--- config.mk ---
export PLATFORM = asap7
export DESIGN_NAME = mem_port_arbiter_flat
export DESIGN_NICKNAME = d
export VERILOG_FILES = /design/src/rtl/mem_port_arbiter_pkg.sv /design/src/rtl/mem_port_arbiter_if.sv /design/src/rtl/mem_port_arbiter.sv /design/src/flat_wrapper.sv
export SDC_FILE = /design/constraint.sdc
export NUM_CORES = 1
export LEC_CHECK = 0
export ABC_CLOCK_PERIOD_IN_PS = 280
export BUFFER_PORTS_ARGS = -buffer_cell BUFx2_ASAP7_75t_R
export CAP_MARGIN = 20
export CORE_MARGIN = 2
export CORE_UTILIZATION = 30
export CORNER = TC
export CTS_CLUSTER_SIZE = 24
export DETAILED_ROUTE_END_ITERATION = 8
export PLACE_DENSITY = 0.89
export SLEW_MARGIN = 20
export SYNTH_ARGS = -nofsm -noshare
export SYNTH_HDL_FRONTEND = slang
export SYNTH_SLANG_ARGS = --single-unit
--- constraint.sdc ---
# times in ps, capacitances in fF
create_clock -name i_clk -period 280 [get_ports i_clk]
set_clock_uncertainty 20 [all_clocks]
set_input_delay 28 -clock i_clk [delete_from_list [all_inputs] [get_ports i_clk]]
set_output_delay 28 -clock i_clk [all_outputs]
set_load 5 [all_outputs]
--- src/rtl/mem_port_arbiter_pkg.sv ---
// Shared types for the instruction/data memory port arbiter.
package mem_port_arbiter_pkg;

    localparam int unsigned DEF_STARVE_LIMIT = 4;

    // Which requester owns the read data returning from the RAM this cycle.
    typedef enum logic [1:0] {
        RSP_NONE = 2'd0,
        RSP_IF   = 2'd1,
        RSP_D    = 2'd2
    } rsp_owner_e;

    // Control half of a RAM access.
    typedef struct packed {
        logic       en;
        logic       we;
        logic [3:0] be;
    } mem_ctrl_t;

    localparam mem_ctrl_t MEM_CTRL_IDLE = '0;

endpackage

--- src/rtl/mem_port_arbiter_if.sv ---
// Fetch, data and RAM-side signals of the memory port arbiter.
interface mem_port_arbiter_if #(
    parameter int unsigned AW = 32
);
    // fetch port
    logic          i_if_req;
    logic [AW-1:0] i_if_addr;
    logic          o_if_gnt;
    logic          o_if_rvalid;
    logic [31:0]   o_if_rdata;
    // data port
    logic          i_d_req;
    logic          i_d_we;
    logic [3:0]    i_d_be;
    logic [AW-1:0] i_d_addr;
    logic [31:0]   i_d_wdata;
    logic          o_d_gnt;
    logic          o_d_rvalid;
    logic [31:0]   o_d_rdata;
    // single-port synchronous RAM
    logic          o_mem_en;
    logic          o_mem_we;
    logic [3:0]    o_mem_be;
    logic [AW-3:0] o_mem_addr;
    logic [31:0]   o_mem_wdata;
    logic [31:0]   i_mem_rdata;

    // Arbiter side.
    modport slave (
        input  i_if_req, i_if_addr,
        input  i_d_req, i_d_we, i_d_be, i_d_addr, i_d_wdata,
        input  i_mem_rdata,
        output o_if_gnt, o_if_rvalid, o_if_rdata,
        output o_d_gnt, o_d_rvalid, o_d_rdata,
        output o_mem_en, o_mem_we, o_mem_be, o_mem_addr, o_mem_wdata
    );

    // Requesters plus RAM side.
    modport master (
        output i_if_req, i_if_addr,
        output i_d_req, i_d_we, i_d_be, i_d_addr, i_d_wdata,
        output i_mem_rdata,
        input  o_if_gnt, o_if_rvalid, o_if_rdata,
        input  o_d_gnt, o_d_rvalid, o_d_rdata,
        input  o_mem_en, o_mem_we, o_mem_be, o_mem_addr, o_mem_wdata
    );

endinterface

--- src/rtl/mem_port_arbiter.sv ---
// Arbitrates a fetch port and a data port onto one synchronous single-port RAM.
// Data has priority; a saturating starve counter forces a fetch grant after
// STARVE_LIMIT consecutive data grants while fetch is waiting.
module mem_port_arbiter
    import mem_port_arbiter_pkg::*;
#(
    parameter int unsigned STARVE_LIMIT = DEF_STARVE_LIMIT,
    parameter int unsigned AW           = 32
) (
    input  logic              i_clk,
    input  logic              i_reset_n,
    mem_port_arbiter_if.slave bus
);

    localparam int unsigned    CW    = $clog2(STARVE_LIMIT + 1);
    localparam logic [CW-1:0]  LIMIT = CW'(STARVE_LIMIT);

    logic [CW-1:0] starve_q, starve_d;
    rsp_owner_e    rsp_q, rsp_d;

    logic          starve_hit;
    logic          if_gnt;
    logic          d_gnt;
    mem_ctrl_t     mem_ctrl;
    logic [AW-3:0] mem_addr;
    logic [31:0]   mem_wdata;
    logic          if_rvalid, d_rvalid;
    logic [31:0]   if_rdata, d_rdata;

    // Byte offset bits are irrelevant to a word-wide RAM.
    logic unused_addr_lsbs;
    assign unused_addr_lsbs = ^{bus.i_if_addr[1:0], bus.i_d_addr[1:0]};

    // Grant decision: data first unless fetch has been starved long enough.
    always_comb begin
        starve_hit = (starve_q == LIMIT);
        if_gnt     = 1'b0;
        d_gnt      = 1'b0;
        if (i_reset_n) begin
            if (bus.i_if_req && (starve_hit || !bus.i_d_req)) begin
                if_gnt = 1'b1;
            end else if (bus.i_d_req) begin
                d_gnt = 1'b1;
            end
        end
    end

    // Route the granted requester onto the RAM port.
    always_comb begin
        mem_ctrl  = MEM_CTRL_IDLE;
        mem_addr  = '0;
        mem_wdata = '0;
        if (if_gnt) begin
            mem_ctrl = '{en: 1'b1, we: 1'b0, be: 4'hF};
            mem_addr = bus.i_if_addr[AW-1:2];
        end else if (d_gnt) begin
            mem_ctrl  = '{en: 1'b1, we: bus.i_d_we, be: bus.i_d_be};
            mem_addr  = bus.i_d_addr[AW-1:2];
            mem_wdata = bus.i_d_wdata;
        end
    end

    // Starve counter next state: counts data wins over a waiting fetch.
    always_comb begin
        starve_d = starve_q;
        if (if_gnt || !bus.i_if_req) begin
            starve_d = '0;
        end else if (d_gnt && !starve_hit) begin
            starve_d = starve_q + CW'(1);
        end
    end

    // Response owner next state and read-data steering.
    always_comb begin
        rsp_d     = RSP_NONE;
        if_rvalid = 1'b0;
        d_rvalid  = 1'b0;
        if_rdata  = '0;
        d_rdata   = '0;
        if (if_gnt) begin
            rsp_d = RSP_IF;
        end else if (d_gnt) begin
            rsp_d = RSP_D;
        end
        case (rsp_q)
            RSP_IF: begin
                if_rvalid = 1'b1;
                if_rdata  = bus.i_mem_rdata;
            end
            RSP_D: begin
                d_rvalid = 1'b1;
                d_rdata  = bus.i_mem_rdata;
            end
            default: ;
        endcase
    end

    // State registers.
    always_ff @(posedge i_clk or negedge i_reset_n) begin
        if (!i_reset_n) begin
            starve_q <= '0;
            rsp_q    <= RSP_NONE;
        end else begin
            starve_q <= starve_d;
            rsp_q    <= rsp_d;
        end
    end

    assign bus.o_if_gnt    = if_gnt;
    assign bus.o_d_gnt     = d_gnt;
    assign bus.o_mem_en    = mem_ctrl.en;
    assign bus.o_mem_we    = mem_ctrl.we;
    assign bus.o_mem_be    = mem_ctrl.be;
    assign bus.o_mem_addr  = mem_addr;
    assign bus.o_mem_wdata = mem_wdata;
    assign bus.o_if_rvalid = if_rvalid;
    assign bus.o_if_rdata  = if_rdata;
    assign bus.o_d_rvalid  = d_rvalid;
    assign bus.o_d_rdata   = d_rdata;

endmodule

--- src/flat_wrapper.sv ---
// flat-port wrapper written by rule: the top's interface ports become plain ports
module mem_port_arbiter_flat import mem_port_arbiter_pkg::*;
#(
    parameter int unsigned STARVE_LIMIT = DEF_STARVE_LIMIT,
    parameter int unsigned AW           = 32
)
  (i_clk, i_reset_n, bus_i_if_req, bus_i_if_addr, bus_i_d_req, bus_i_d_we, bus_i_d_be, bus_i_d_addr, bus_i_d_wdata, bus_i_mem_rdata, bus_o_if_gnt, bus_o_if_rvalid, bus_o_if_rdata, bus_o_d_gnt, bus_o_d_rvalid, bus_o_d_rdata, bus_o_mem_en, bus_o_mem_we, bus_o_mem_be, bus_o_mem_addr, bus_o_mem_wdata);
  mem_port_arbiter_if #(.AW(AW)) bus_i ();
  input  logic i_clk;
  input  logic i_reset_n;
  input wire logic [$bits(bus_i.i_if_req)-1:0] bus_i_if_req;
  input wire logic [$bits(bus_i.i_if_addr)-1:0] bus_i_if_addr;
  input wire logic [$bits(bus_i.i_d_req)-1:0] bus_i_d_req;
  input wire logic [$bits(bus_i.i_d_we)-1:0] bus_i_d_we;
  input wire logic [$bits(bus_i.i_d_be)-1:0] bus_i_d_be;
  input wire logic [$bits(bus_i.i_d_addr)-1:0] bus_i_d_addr;
  input wire logic [$bits(bus_i.i_d_wdata)-1:0] bus_i_d_wdata;
  input wire logic [$bits(bus_i.i_mem_rdata)-1:0] bus_i_mem_rdata;
  output wire logic [$bits(bus_i.o_if_gnt)-1:0] bus_o_if_gnt;
  output wire logic [$bits(bus_i.o_if_rvalid)-1:0] bus_o_if_rvalid;
  output wire logic [$bits(bus_i.o_if_rdata)-1:0] bus_o_if_rdata;
  output wire logic [$bits(bus_i.o_d_gnt)-1:0] bus_o_d_gnt;
  output wire logic [$bits(bus_i.o_d_rvalid)-1:0] bus_o_d_rvalid;
  output wire logic [$bits(bus_i.o_d_rdata)-1:0] bus_o_d_rdata;
  output wire logic [$bits(bus_i.o_mem_en)-1:0] bus_o_mem_en;
  output wire logic [$bits(bus_i.o_mem_we)-1:0] bus_o_mem_we;
  output wire logic [$bits(bus_i.o_mem_be)-1:0] bus_o_mem_be;
  output wire logic [$bits(bus_i.o_mem_addr)-1:0] bus_o_mem_addr;
  output wire logic [$bits(bus_i.o_mem_wdata)-1:0] bus_o_mem_wdata;
  assign bus_i.i_if_req = bus_i_if_req;
  assign bus_i.i_if_addr = bus_i_if_addr;
  assign bus_i.i_d_req = bus_i_d_req;
  assign bus_i.i_d_we = bus_i_d_we;
  assign bus_i.i_d_be = bus_i_d_be;
  assign bus_i.i_d_addr = bus_i_d_addr;
  assign bus_i.i_d_wdata = bus_i_d_wdata;
  assign bus_i.i_mem_rdata = bus_i_mem_rdata;
  assign bus_o_if_gnt = bus_i.o_if_gnt;
  assign bus_o_if_rvalid = bus_i.o_if_rvalid;
  assign bus_o_if_rdata = bus_i.o_if_rdata;
  assign bus_o_d_gnt = bus_i.o_d_gnt;
  assign bus_o_d_rvalid = bus_i.o_d_rvalid;
  assign bus_o_d_rdata = bus_i.o_d_rdata;
  assign bus_o_mem_en = bus_i.o_mem_en;
  assign bus_o_mem_we = bus_i.o_mem_we;
  assign bus_o_mem_be = bus_i.o_mem_be;
  assign bus_o_mem_addr = bus_i.o_mem_addr;
  assign bus_o_mem_wdata = bus_i.o_mem_wdata;
  mem_port_arbiter #(.STARVE_LIMIT(STARVE_LIMIT), .AW(AW)) u_core (.i_clk(i_clk), .i_reset_n(i_reset_n), .bus(bus_i));
endmodule
## After elaboration in Yosys (flattened, before gate mapping)

Index checks and enable logic that the tools add are counted.

| word-level totals | value |
|---|---|
| register bits after elaboration | 5 |
| output and inout port bits | 136 |
| bits of input ports | 137 |
| word-level logic and storage cells | 33 |

| operators by class | value |
|---|---|
| eq/ne operators | 3 |
| $add $sub $neg | 1 |
| reductions and logical operators | 8 |
| multiplexer cells | 19 |

Operator list:

| operator | number |
|---|---|
| $mux W32 | 4 |
| $mux W30 | 2 |
| $mux W6 | 2 |
| $mux W1 | 7 |
| $mux W3 | 2 |
| $mux W2 | 2 |
| $add A3 B1 Y3 const B | 1 |
| $eq A3 B3 Y1 const B | 1 |
| $logic_not A1 Y1 | 3 |
| $eq A2 B1 Y1 const B | 1 |
| $eq A2 B2 Y1 const B | 1 |
| $logic_and A1 B1 Y1 | 2 |
| $logic_or A1 B1 Y1 | 2 |
| $reduce_bool A2 Y1 | 1 |

## Logic depth before layout (Yosys ltp)

Gate-level depths: netlist of run 1.

| logic depth | value |
|---|---|
| depth in word-level cells | 8 |
| mapped depth | 6 |
| gate-level depth less buffers | 3 |

## Worst setup path before layout of run 1

OpenSTA, ideal clock, no wires.

| path | value |
|---|---|
| path kind | register to output |
| from | register u_core.starve_q[1] |
| to | output port bus_o_mem_addr[24] |
| path buffers | 2 |
| stages on the path, launching flop included | 6 |
| arrival | 217.0 ps |
| data required time | 232.0 ps |
| setup slack | 15.0 ps |
| path through | DFFASRHQNx1 > INVx1 > OA31x2 > BUFx6f > BUFx6f > AO32x1 |

| on the way | value |
|---|---|
| word-level cells in the longest chain between the ends | 7 |
| elaborated cells on any way between the ends | 9 |
| those cells by class | eq/ne (1); mux (6); reduce/logical (2) |

Ends and longest elaborated chain:

| element | RTL line | RTL |
|---|---|---|
| start: declaration | mem_port_arbiter.sv:18 | `logic [CW-1:0] starve_q, starve_d;` |
| start signal: assignment | mem_port_arbiter.sv:104 | `starve_q <= starve_d;` |
| $eq A3 B3 Y1 (*) | mem_port_arbiter.sv:36 | `starve_hit = (starve_q == LIMIT);` |
| $logic_or A1 B1 Y1 (*) | mem_port_arbiter.sv:40 | `if (bus.i_if_req && (starve_hit \|\| !bus.i_d_req)) begin` |
| $logic_and A1 B1 Y1 (*) | mem_port_arbiter.sv:40 |  |
| $mux W1 | mem_port_arbiter.sv:40 |  |
| $mux W1 | mem_port_arbiter.sv:39 | `if (i_reset_n) begin` |
| $mux W30 | mem_port_arbiter.sv:56 | `end else if (d_gnt) begin` |
| $mux W30 (*) | mem_port_arbiter.sv:53 | `if (if_gnt) begin` |
| end: declaration | flat_wrapper.sv:28 | `output wire logic [$bits(bus_i.o_mem_addr)-1:0] bus_o_mem_addr;` |

Mark *: on every way between the ends. The rest lies on a longest branch, timed or not.

## Worst setup path after layout of run 1

| path | value |
|---|---|
| from | register u_core.starve_q[0] |
| to | output port bus_o_mem_addr[8] |

The elaborated chain is that of the path after synthesis.

==> results.json, run 1 <==
{
  "die-area_sq_um": 147,
  "p_clk_frac": 0.113,
  "ys_warn_count": 1,
  "dr_wl_m3_um": 545,
  "htree_levels": 1,
  "cp.required_ps": 232,
  "routed_via_density": 6.38,
  "wirelength_mm": 1.36,
  "synth_seq_cells": 5,
  "power_frac_comb": 0.814,
  "hold_class": "input pin to async pin",
  "tightest_slew_ps": 108,
  "grt_setup_unrepaired": "yes",
  "max_freq_ghz": 3.37,
  "drive_gt1_frac": 0.730,
  "netlist_area_sq_um": 19.7,
  "dp_hpwl_mm": 1.16,
  "share_seq_of_total_power": 0.073,
  "initial_core_util": 0.313,
  "leakagePower_uw": 0.0471,
  "synth_simple_gate_area_frac": 0.492,
  "coreArea_sq_um": 63.0,
  "vias": 3325,
  "grt_max_degree": 38,
  "cts_tree": "built",
  "synth_xor_area_frac": 0.00813,
  "die_h_um": 12.1,
  "end_kind": "output pin",
  "crit_type": "register to output pin",
  "antenna-diode-count": 0,
  "critical_path.startpoint": "u_core.starve_q[0]$_DFFE_PN0P_",
  "synth_cell_types": 20,
  "ir_worst_vdd_mv": 1.23,
  "cts_buffers": 3,
  "power_switching_uw": 99.2,
  "num_rows": 29,
  "grt_pass1_wl_mm": 1.88,
  "ant_nets": 0,
  "violations": "setup timing",
  "fp.dieW_um": 12.1,
  "seq_area_frac_synth": 0.0961,
  "cts.sinks": 5,
  "io_pins": 273,
  "internal_power_uw": 107,
  "gp_congestion": 0.584,
  "syn2layout_area_growth_pct": 119,
  "synth_fa_ha_area_frac": 0,
  "path_max_fanout": 37,
  "place_inst": 508,
  "drt-initial-drc-count": 124,
  "r2r-start": "u_core.starve_q[0]$_DFFE_PN0P_",
  "drc_errors": 0,
  "synth_compound_area_frac": 0.266,
  "timing.final.ws_setup_ps": -16.3,
  "cts_buffer_depth": 2,
  "insertion_delay_ps": 36,
  "cap_violations": 0,
  "regToRegSetupSlack_ps": 53,
  "max-slew-margin-rel": 0.663,
  "crit_path_end": "bus_o_mem_addr[8]",
  "portBuffers": 268,
  "syn_area_per_cell_sq_um": 0.102,
  "r2r_end": "u_core.starve_q[2]$_DFFE_PN0P_",
  "grtUsageTotal": 0.101,
  "cp-start-kind": "register",
  "period_share": 1.06,
  "wire_per_inst_um": 2.62,
  "drt-m2-wl_um": 340,
  "min_period_ps": 296,
  "fin_nets": 601,
  "syn-instance-count": 194,
  "root_buffer": "BUFx2",
  "r2r_cells": 5,
  "synth_comb_area_leader": "simple AND/OR/NAND/NOR gates",
  "grt_pass1_vias": 3202,
  "final_hold_viol_count": 0,
  "setup_violations": 63,
  "fin_hold_ws_ps": 9.73,
  "path_clk_slew_ps": 12,
  "status": "finished with violations",
  "crit_arrival_ps": 248,
  "wl_m4_um": 294,
  "fin_cells": 521,
  "drv_slew": 0,
  "grt_overflow": 0,
  "p_per_area_nw_per_um2": 4760,
  "switching_share": 0.482,
  "drtPass1Iterations": 3,
  "utilization": 0.686
}
## routing by layer
metal  GRT usage  vias to the layer above
M3         0.168                      372
M5        0.0810                        2
M6       0.00166                        0
M1             -                     1261
M2         0.150                     1535
M4         0.109                      155
M7             0                        -
## Yosys cell counts
master | count | area (sq um)
XNOR2x2 | 1 | 0.160
BUFx2 | 20 | 1.46
OA21x2 | 2 | 0.204
AND3x1 | 66 | 5.77
NOR2x1 | 2 | 0.175
AO21x1 | 2 | 0.175
AO31x2 | 1 | 0.233
OA31x2 | 2 | 0.437
DFFASRHQNx1 | 5 | 1.90
AOI21x1 | 2 | 0.233
INVx1 | 6 | 0.262
AND2x2 | 37 | 3.24
NAND2x1 | 3 | 0.262
AND4x1 | 1 | 0.102
BUFx3 | 3 | 0.262
BUFx4f | 1 | 0.117
TIEHIx1 | 1 | 0.0437
BUFx6f | 4 | 0.583
AND2x4 | 1 | 0.146
AO32x1 | 34 | 3.97
## power groups by stage
| stage | Clock [uW] | Sequential [uW] | Combinational [uW] |
|---|---|---|---|
| CTS | 23.6 | 15.1 | 158 |
| global placement | 0 | 15.7 | 153 |
| global route | 24.8 | 15.2 | 173 |
| detailed placement | 0 | 15.7 | 154 |
| finish | 23.2 | 15.1 | 167 |
| floorplan | 0 | 15.4 | 90.5 |
## worst min path at each step
stage / cells past startpoint / to / slack [ps] / startpoint
after detailed placement: 1 / u_core.starve_q[1]$_DFFE_PN0P_ / 8 / i_reset_n
after global routing: 3 / u_core.starve_q[1]$_DFFE_PN0P_ / 10 / i_reset_n
after CTS: 3 / u_core.starve_q[1]$_DFFE_PN0P_ / 9 / i_reset_n
final: 3 / u_core.starve_q[1]$_DFFE_PN0P_ / 10 / i_reset_n
after global placement: 1 / u_core.starve_q[1]$_DFFE_PN0P_ / 7 / i_reset_n
after floorplan: 0 / u_core.rsp_q[0]$_DFF_PN0_ / -13 / i_reset_n
## cell families (layout without fill, tap and decap cells)
family / after synthesis / count (layout)
AOI/OAI and AO/OA: 43 / 43
buffers and inverters: 34 / 299
xor gates and xnor gates: 1 / 1
and+or+nand+nor: 110 / 110
DFF: 5 / 5
other: 1 / 5
## state kept, by name (all words and copies together), names as in the netlist
name	flops
u_core.starve_q	3
u_core.rsp_q	2
## metrics by stage
stage / total power [uW] / worst slack (ps) / setup TNS, ps / area [sq um]
3_5_place_dp: 170 / 8.44 / 0 / 40.0
3_3_place_gp: 168 / 11.4 / 0 / 40.0
4_1_cts: 197 / -11.5 / -556 / 41.1
6_report: 206 / -16.3 / -452 / 43.2
2_1_floorplan: 106 / 15.0 / 0 / 19.9
5_1_grt: 213 / -26.4 / -1012 / 43.2
## final cells by class
class / count / area, sq um
tie cells: 5 / 0.219
flip-flops and latches: 5 / 1.90
well taps: 58 / 1.69
fillers: 359 / 19.8
multi-input cells: 154 / 15.3
clock buffers: 4 / 0.292
inverters: 6 / 0.277
repair buffers: 289 / 23.5
## worst max-delay path, stage by stage, from the launching register on
cell and delay (ps):
DFFASRHQNx1 63, NAND2x1 19, OA31x2 38, BUFx12f 26
AO32x1 33, BUFx3 25
## cells in the final DEF (no fill, tap or decap), drive strengths merged
cell         n
AND4         1
NAND2        3
OA21         2
AND3        66
INV          6
NOR2         2
DFFASRHQN    5
AO21         2
TIEHI        5
AOI21        2
AND2        38
AO32        34
OA31         2
XNOR2        1
AO31         1
BUF        293
## repair_timing
action	4_1_cts	5_1_grt
hold buffers	4	0
hold endpoints to repair	6	0
pin swaps	0	1
endpoints found under the setup margin	69	100
resized for setup	14	88
setup buffers	3	2
(Power assumes the default switching activity.)
==> inputs of run 2 (changes only) <==
--- a/config.mk
+++ b/config.mk
@@ -6,14 +6,14 @@
 export NUM_CORES = 1
 export LEC_CHECK = 0
 export ABC_CLOCK_PERIOD_IN_PS = 280
-export BUFFER_PORTS_ARGS = -buffer_cell BUFx2_ASAP7_75t_R
 export CAP_MARGIN = 20
 export CORE_MARGIN = 2
-export CORE_UTILIZATION = 30
+export CORE_UTILIZATION = 35
 export CORNER = TC
 export CTS_CLUSTER_SIZE = 24
 export DETAILED_ROUTE_END_ITERATION = 8
-export PLACE_DENSITY = 0.89
+export DONT_BUFFER_PORTS = 1
+export PLACE_DENSITY = 0.56
 export SLEW_MARGIN = 20
 export SYNTH_ARGS = -nofsm -noshare
 export SYNTH_HDL_FRONTEND = slang
==> results.json, run 2 (synthesis results as in run 1) <==
{
  "insertion_delay_ps": 35,
  "antenna-diode-count": 0,
  "violations": "setup timing",
  "grt_max_degree": 39,
  "dp_hpwl_um": 958,
  "die-area_sq_um": 132,
  "vias": 2307,
  "min-delay-start": "i_reset_n",
  "ant_nets": 0,
  "final_hold_viol_count": 0,
  "wirelength_mm": 1.09,
  "grtUsageTotal": 0.0893,
  "coreArea_sq_um": 54.3,
  "fin_cells": 247,
  "final_cell_area_sq_um": 21.9,
  "num_rows": 27,
  "syn2layout_area_growth_pct": 11.1,
  "fin_nets": 331,
  "drv_slew": 0,
  "routed_via_density": 9.34,
  "cts_buffer_depth": 2,
  "r2r_cells": 4,
  "grt_pass1_vias": 2083,
  "root_buffer": "BUFx2",
  "grt_pass1_wl_mm": 1.51,
  "fp.dieW_um": 11.5,
  "crit_type": "register to output pin",
  "drt-initial-drc-count": 104,
  "min_period_ps": 288,
  "end_kind": "output pin",
  "grt_overflow": 0,
  "cap_violations": 0,
  "hold_class": "input pin to register",
  "period_share": 1.03,
  "tightest_slew_ps": 104,
  "ir_worst_vdd_mv": 1.25,
  "p_per_area_nw_per_um2": 6290,
  "drive_gt1_frac": 0.534,
  "wire_per_inst_um": 4.41,
  "top_regs": "u_core.starve_q: 3 flops, u_core.rsp_q: 2 flops",
  "timing.final.ws_setup_ps": -7.59,
  "status": "finished with violations",
  "wl_m4_um": 210,
  "largest_reg_flops": 3,
  "hold_end": "u_core.starve_q[0]$_DFFE_PN0P_",
  "layout_common_cells": "66 x AND3x1, 37 x AND2x2, 34 x AO32x2, 10 x BUFx2, 9 x BUFx3",
  "placement.cell_area_sq_um": 20.3,
  "grt_setup_unrepaired": "yes",
  "hold-path-cell-count": 3,
  "initial_core_util": 0.363,
  "drt-m2-wl_um": 296,
  "path_clk_slew_ps": 12,
  "io_pins": 273,
  "r2r-start": "u_core.starve_q[2]$_DFFE_PN0P_",
  "dr_wl_m3_um": 396,
  "setup_violations": 34,
  "cp.required_ps": 232,
  "largest-register": "u_core.starve_q",
  "gp_congestion": 0.565,
  "place_inst": 235,
  "cts.sinks": 5,
  "drc_errors": 0,
  "crit_arrival_ps": 240,
  "regToRegSetupSlack_ps": 42,
  "drtPass1Iterations": 4,
  "max_freq_ghz": 3.48,
  "leakagePower_uw": 0.0192,
  "fin_hold_ws_ps": 2.32,
  "pre_cts_ws_ps": 13.3,
  "cp-start-kind": "register",
  "r2r_end": "u_core.rsp_q[0]$_DFF_PN0_",
  "cts_buffers": 3,
  "cts_tree": "built",
  "portBuffers": 0,
  "max-slew-margin-rel": 0.677,
  "die_h_um": 11.5,
  "htree_levels": 1,
  "path_max_fanout": 38,
  "final_common_cell": "AND3x1"
}
## run 2: timing repair
action / CTS / global route
pin swaps: 8 / 11
hold buffers: 6 / 0
setup buffers: 1 / 1
hold endpoints to repair: 8 / 0
endpoints found under the setup margin: 68 / 61
resized for setup: 38 / 0
gates cloned: 0 / 0
## run 2: per-layer routing
layer | GRT usage | part of all wire
M5 | 0.0778 | 0.17
M4 | 0.0834 | 0.19
M7 | 0 | 0
M2 | 0.146 | 0.27
M6 | 0.00598 | 0.0055
M3 | 0.141 | 0.36
## run 2: metrics by stage
step                      TNS [ps]  utilization  power, uW
after detailed placement         0        0.373        109
after global placement           0        0.373        109
after global routing          -415        0.403        143
after CTS                     -171        0.402        139
final                         -181        0.403        138
after floorplan                  0            -        106
## run 2: area by class of cell
type,instances,area [sq um]
Tap cell,54,1.57
Timing Repair Buffer,19,2.04
Sequential cell,5,1.90
Tie cell,5,0.219
Multi-Input combinational cell,154,15.6
Clock buffer,4,0.292
Inverter,6,0.277
Fill cell,282,32.4
## run 2: report_power, final
part | total, uW | switching (uW) | leakage, uW | internal (uW)
clock network | 22.6 | 8.32 | 0.000273 | 14.3
logic | 100 | 70.7 | 0.0181 | 29.3
registers | 15.1 | 0.637 | 0.000755 | 14.5
total | 138 | 79.7 | 0.0192 | 58.1
## run 2: critical path, cell delays in order (launching register included)
cell and delay [ps]:
DFFASRHQNx1 77, OA31x2 41, BUFx12f 27, AO32x2 52
## run 2: how the worst max path moves through the flow
stage                                               from                 end  slack [ps]  cells after the start
final                     u_core.starve_q[2]$_DFFE_PN0P_   bus_o_mem_addr[9]          -8                      3
after global placement    u_core.starve_q[0]$_DFFE_PN0P_  bus_o_mem_addr[11]          16                      4
after CTS                 u_core.starve_q[2]$_DFFE_PN0P_  bus_o_mem_addr[11]          -7                      3
after detailed placement  u_core.starve_q[0]$_DFFE_PN0P_  bus_o_mem_addr[11]          13                      4
after floorplan           u_core.starve_q[1]$_DFFE_PN0P_  bus_o_mem_addr[24]          15                      5
after global routing      u_core.starve_q[2]$_DFFE_PN0P_  bus_o_mem_addr[18]         -13                      4
==> inputs of run 3 (changes only) <==
--- a/config.mk
+++ b/config.mk
@@ -6,14 +6,13 @@
 export NUM_CORES = 1
 export LEC_CHECK = 0
 export ABC_CLOCK_PERIOD_IN_PS = 280
-export CAP_MARGIN = 20
 export CORE_MARGIN = 2
-export CORE_UTILIZATION = 35
+export CORE_UTILIZATION = 50
 export CORNER = TC
 export CTS_CLUSTER_SIZE = 24
 export DETAILED_ROUTE_END_ITERATION = 8
 export DONT_BUFFER_PORTS = 1
-export PLACE_DENSITY = 0.56
+export PLACE_DENSITY = 0.73
 export SLEW_MARGIN = 20
 export SYNTH_ARGS = -nofsm -noshare
 export SYNTH_HDL_FRONTEND = slang
==> results.json, run 3 (synthesis results as in run 1) <==
{
  "status": "finished with violations",
  "violations": "setup timing",
  "cts.sinks": 5,
  "fin_nets": 335,
  "htree_levels": 1,
  "final_common_cell": "AND3x1",
  "crit_buf_inv": 1,
  "largest-register": "u_core.starve_q",
  "root_buffer": "BUFx2",
  "ant_nets": 0,
  "fill_cells": 181,
  "crit_type": "register to output pin",
  "setup_violations": 39,
  "tightest_slew_ps": 102,
  "cp.required_ps": 232,
  "hold-path-cell-count": 2,
  "antenna-diode-count": 0,
  "hold_class": "input pin to register",
  "max-slew-margin-rel": 0.681,
  "r2r_end": "u_core.starve_q[1]$_DFFE_PN0P_",
  "fp.dieW_um": 10.3,
  "path_max_fanout": 32,
  "num_rows": 22,
  "timing.final.ws_setup_ps": -7.19,
  "hold_end": "u_core.starve_q[2]$_DFFE_PN0P_",
  "wirelength_mm": 1.22,
  "cap_violations": 0,
  "die-area_sq_um": 106,
  "drv_slew": 0,
  "cp_slowest_cell": "DFFASRHQNx1",
  "multi_input_area_sq_um": 17.2,
  "grt_pass1_wl_mm": 1.59,
  "grt_setup_unrepaired": "yes",
  "grt_max_degree": 64,
  "pre_cts_ws_ps": 6.88,
  "power_uw": 144,
  "min-delay-start": "bus_i_d_req",
  "grtUsageTotal": 0.121,
  "period_share": 1.03,
  "critPathTopFamily": "compound AO/OA/AOI/OAI gates",
  "cp_cell_sequence": "OA31x2 > BUFx16f > AO32x2",
  "slowest_delay_ps": 74,
  "initial_core_util": 0.535,
  "dp_hpwl_mm": 1.01,
  "ir_worst_vdd_mv": 1.47,
  "top_regs": "u_core.starve_q: 3 flops, u_core.rsp_q: 2 flops",
  "wire_per_inst_um": 5.07,
  "coreArea_sq_um": 36.9,
  "drtPass1Iterations": 4,
  "vias": 2467,
  "io_pins": 273,
  "cts_buffers": 3,
  "r2r_cells": 6,
  "cp-start-kind": "register",
  "insertion_delay_ps": 36,
  "drc_errors": 0,
  "final_hold_viol_count": 0,
  "min_period_ps": 287,
  "seq_area_sq_um": 1.90,
  "largest_reg_flops": 3,
  "routed_via_density": 10.2,
  "cts_buffer_depth": 2,
  "gp_congestion": 0.687,
  "drive_gt1_frac": 0.548,
  "syn2layout_area_growth_pct": 17.8,
  "regToRegSetupSlack_ps": 45,
  "r2r-start": "u_core.starve_q[0]$_DFFE_PN0P_",
  "grt_overflow": 0,
  "leakagePower_uw": 0.0213,
  "cts_tree": "built",
  "grt_pass1_vias": 2051,
  "drt-initial-drc-count": 128,
  "fin_setup_tns_ps": -106,
  "end_kind": "output pin",
  "p_per_area_nw_per_um2": 6200,
  "layout_common_cells": "66 x AND3x1, 34 x AO32x2, 21 x AND2x2, 17 x AND2x4, 12 x BUFx3",
  "portBuffers": 0,
  "max_freq_ghz": 3.48,
  "die_h_um": 10.3,
  "path_clk_slew_ps": 13,
  "crit_arrival_ps": 239
}
run 3: timing repair:
item,4_1_cts,5_1_grt
resized for setup,38,19
setup buffers,2,1
cloned,2,2
pin swaps,33,3
hold buffers,6,0
endpoints found under the hold margin,8,0
endpoints found under the setup margin,68,50
run 3: cell type report:
class	instances	area share
Tie cell	5	0.00941
Multi-Input combinational cell	157	0.742
Sequential cell	5	0.0816
Timing Repair Buffer	20	0.0866
Inverter	6	0.0125
Tap cell	44	0.0552
Clock buffer	4	0.0125
run 3: per-stage QoR:
stage / hold WS, ps / utilization / std cells / instance area, sq um
6_report: 1.50 / 0.630 / 241 / 23.2
5_1_grt: 0.162 / 0.630 / 241 / 23.2
4_1_cts: 1.22 / 0.589 / 238 / 21.7
3_5_place_dp: -12.8 / 0.534 / 224 / 19.7
3_3_place_gp: -12.9 / 0.534 / 224 / 19.7
2_1_floorplan: -13.2 / - / 198 / 19.9
run 3: worst max-delay path by stage:
stage,from,to,slack [ps],cells after the start
floorplan,u_core.starve_q[1]$_DFFE_PN0P_,bus_o_mem_addr[24],15,5
global placement,u_core.starve_q[0]$_DFFE_PN0P_,bus_o_mem_addr[15],9,4
detailed placement,u_core.starve_q[0]$_DFFE_PN0P_,bus_o_mem_addr[18],7,4
CTS,u_core.starve_q[2]$_DFFE_PN0P_,bus_o_mem_addr[18],-2,3
global route,u_core.starve_q[0]$_DFFE_PN0P_,bus_o_mem_addr[3],-12,4
finish,u_core.starve_q[2]$_DFFE_PN0P_,bus_o_mem_addr[29],-7,3
run 3: worst reg2reg max path, stage by stage (launching register included):
cell	delay (ps)
DFFASRHQNx1	64
BUFx3	33
BUFx3	25
INVx1	12
AND3x1	26
OA21x2	21
BUFx2	17
run 3: layer usage:
| metal | up-vias | wire [um] | global-route usage |
|---|---|---|---|
| M7 | - | 0 | 0 |
| M2 | 1090 | 278 | 0.174 |
| M4 | 191 | 263 | 0.124 |
| M6 | 4 | 8 | 0.00864 |
| M3 | 428 | 422 | 0.176 |
| M5 | 16 | 250 | 0.143 |
| M1 | 738 | - | - |
run 3: where the power goes:
| part | switching (uW) | internal [uW] | leakage (uW) |
|---|---|---|---|
| logic | 73.3 | 31.8 | 0.0203 |
| clock network | 9.40 | 14.3 | 0.000273 |
| registers | 0.680 | 14.5 | 0.000755 |
| total | 83.4 | 60.6 | 0.0213 |
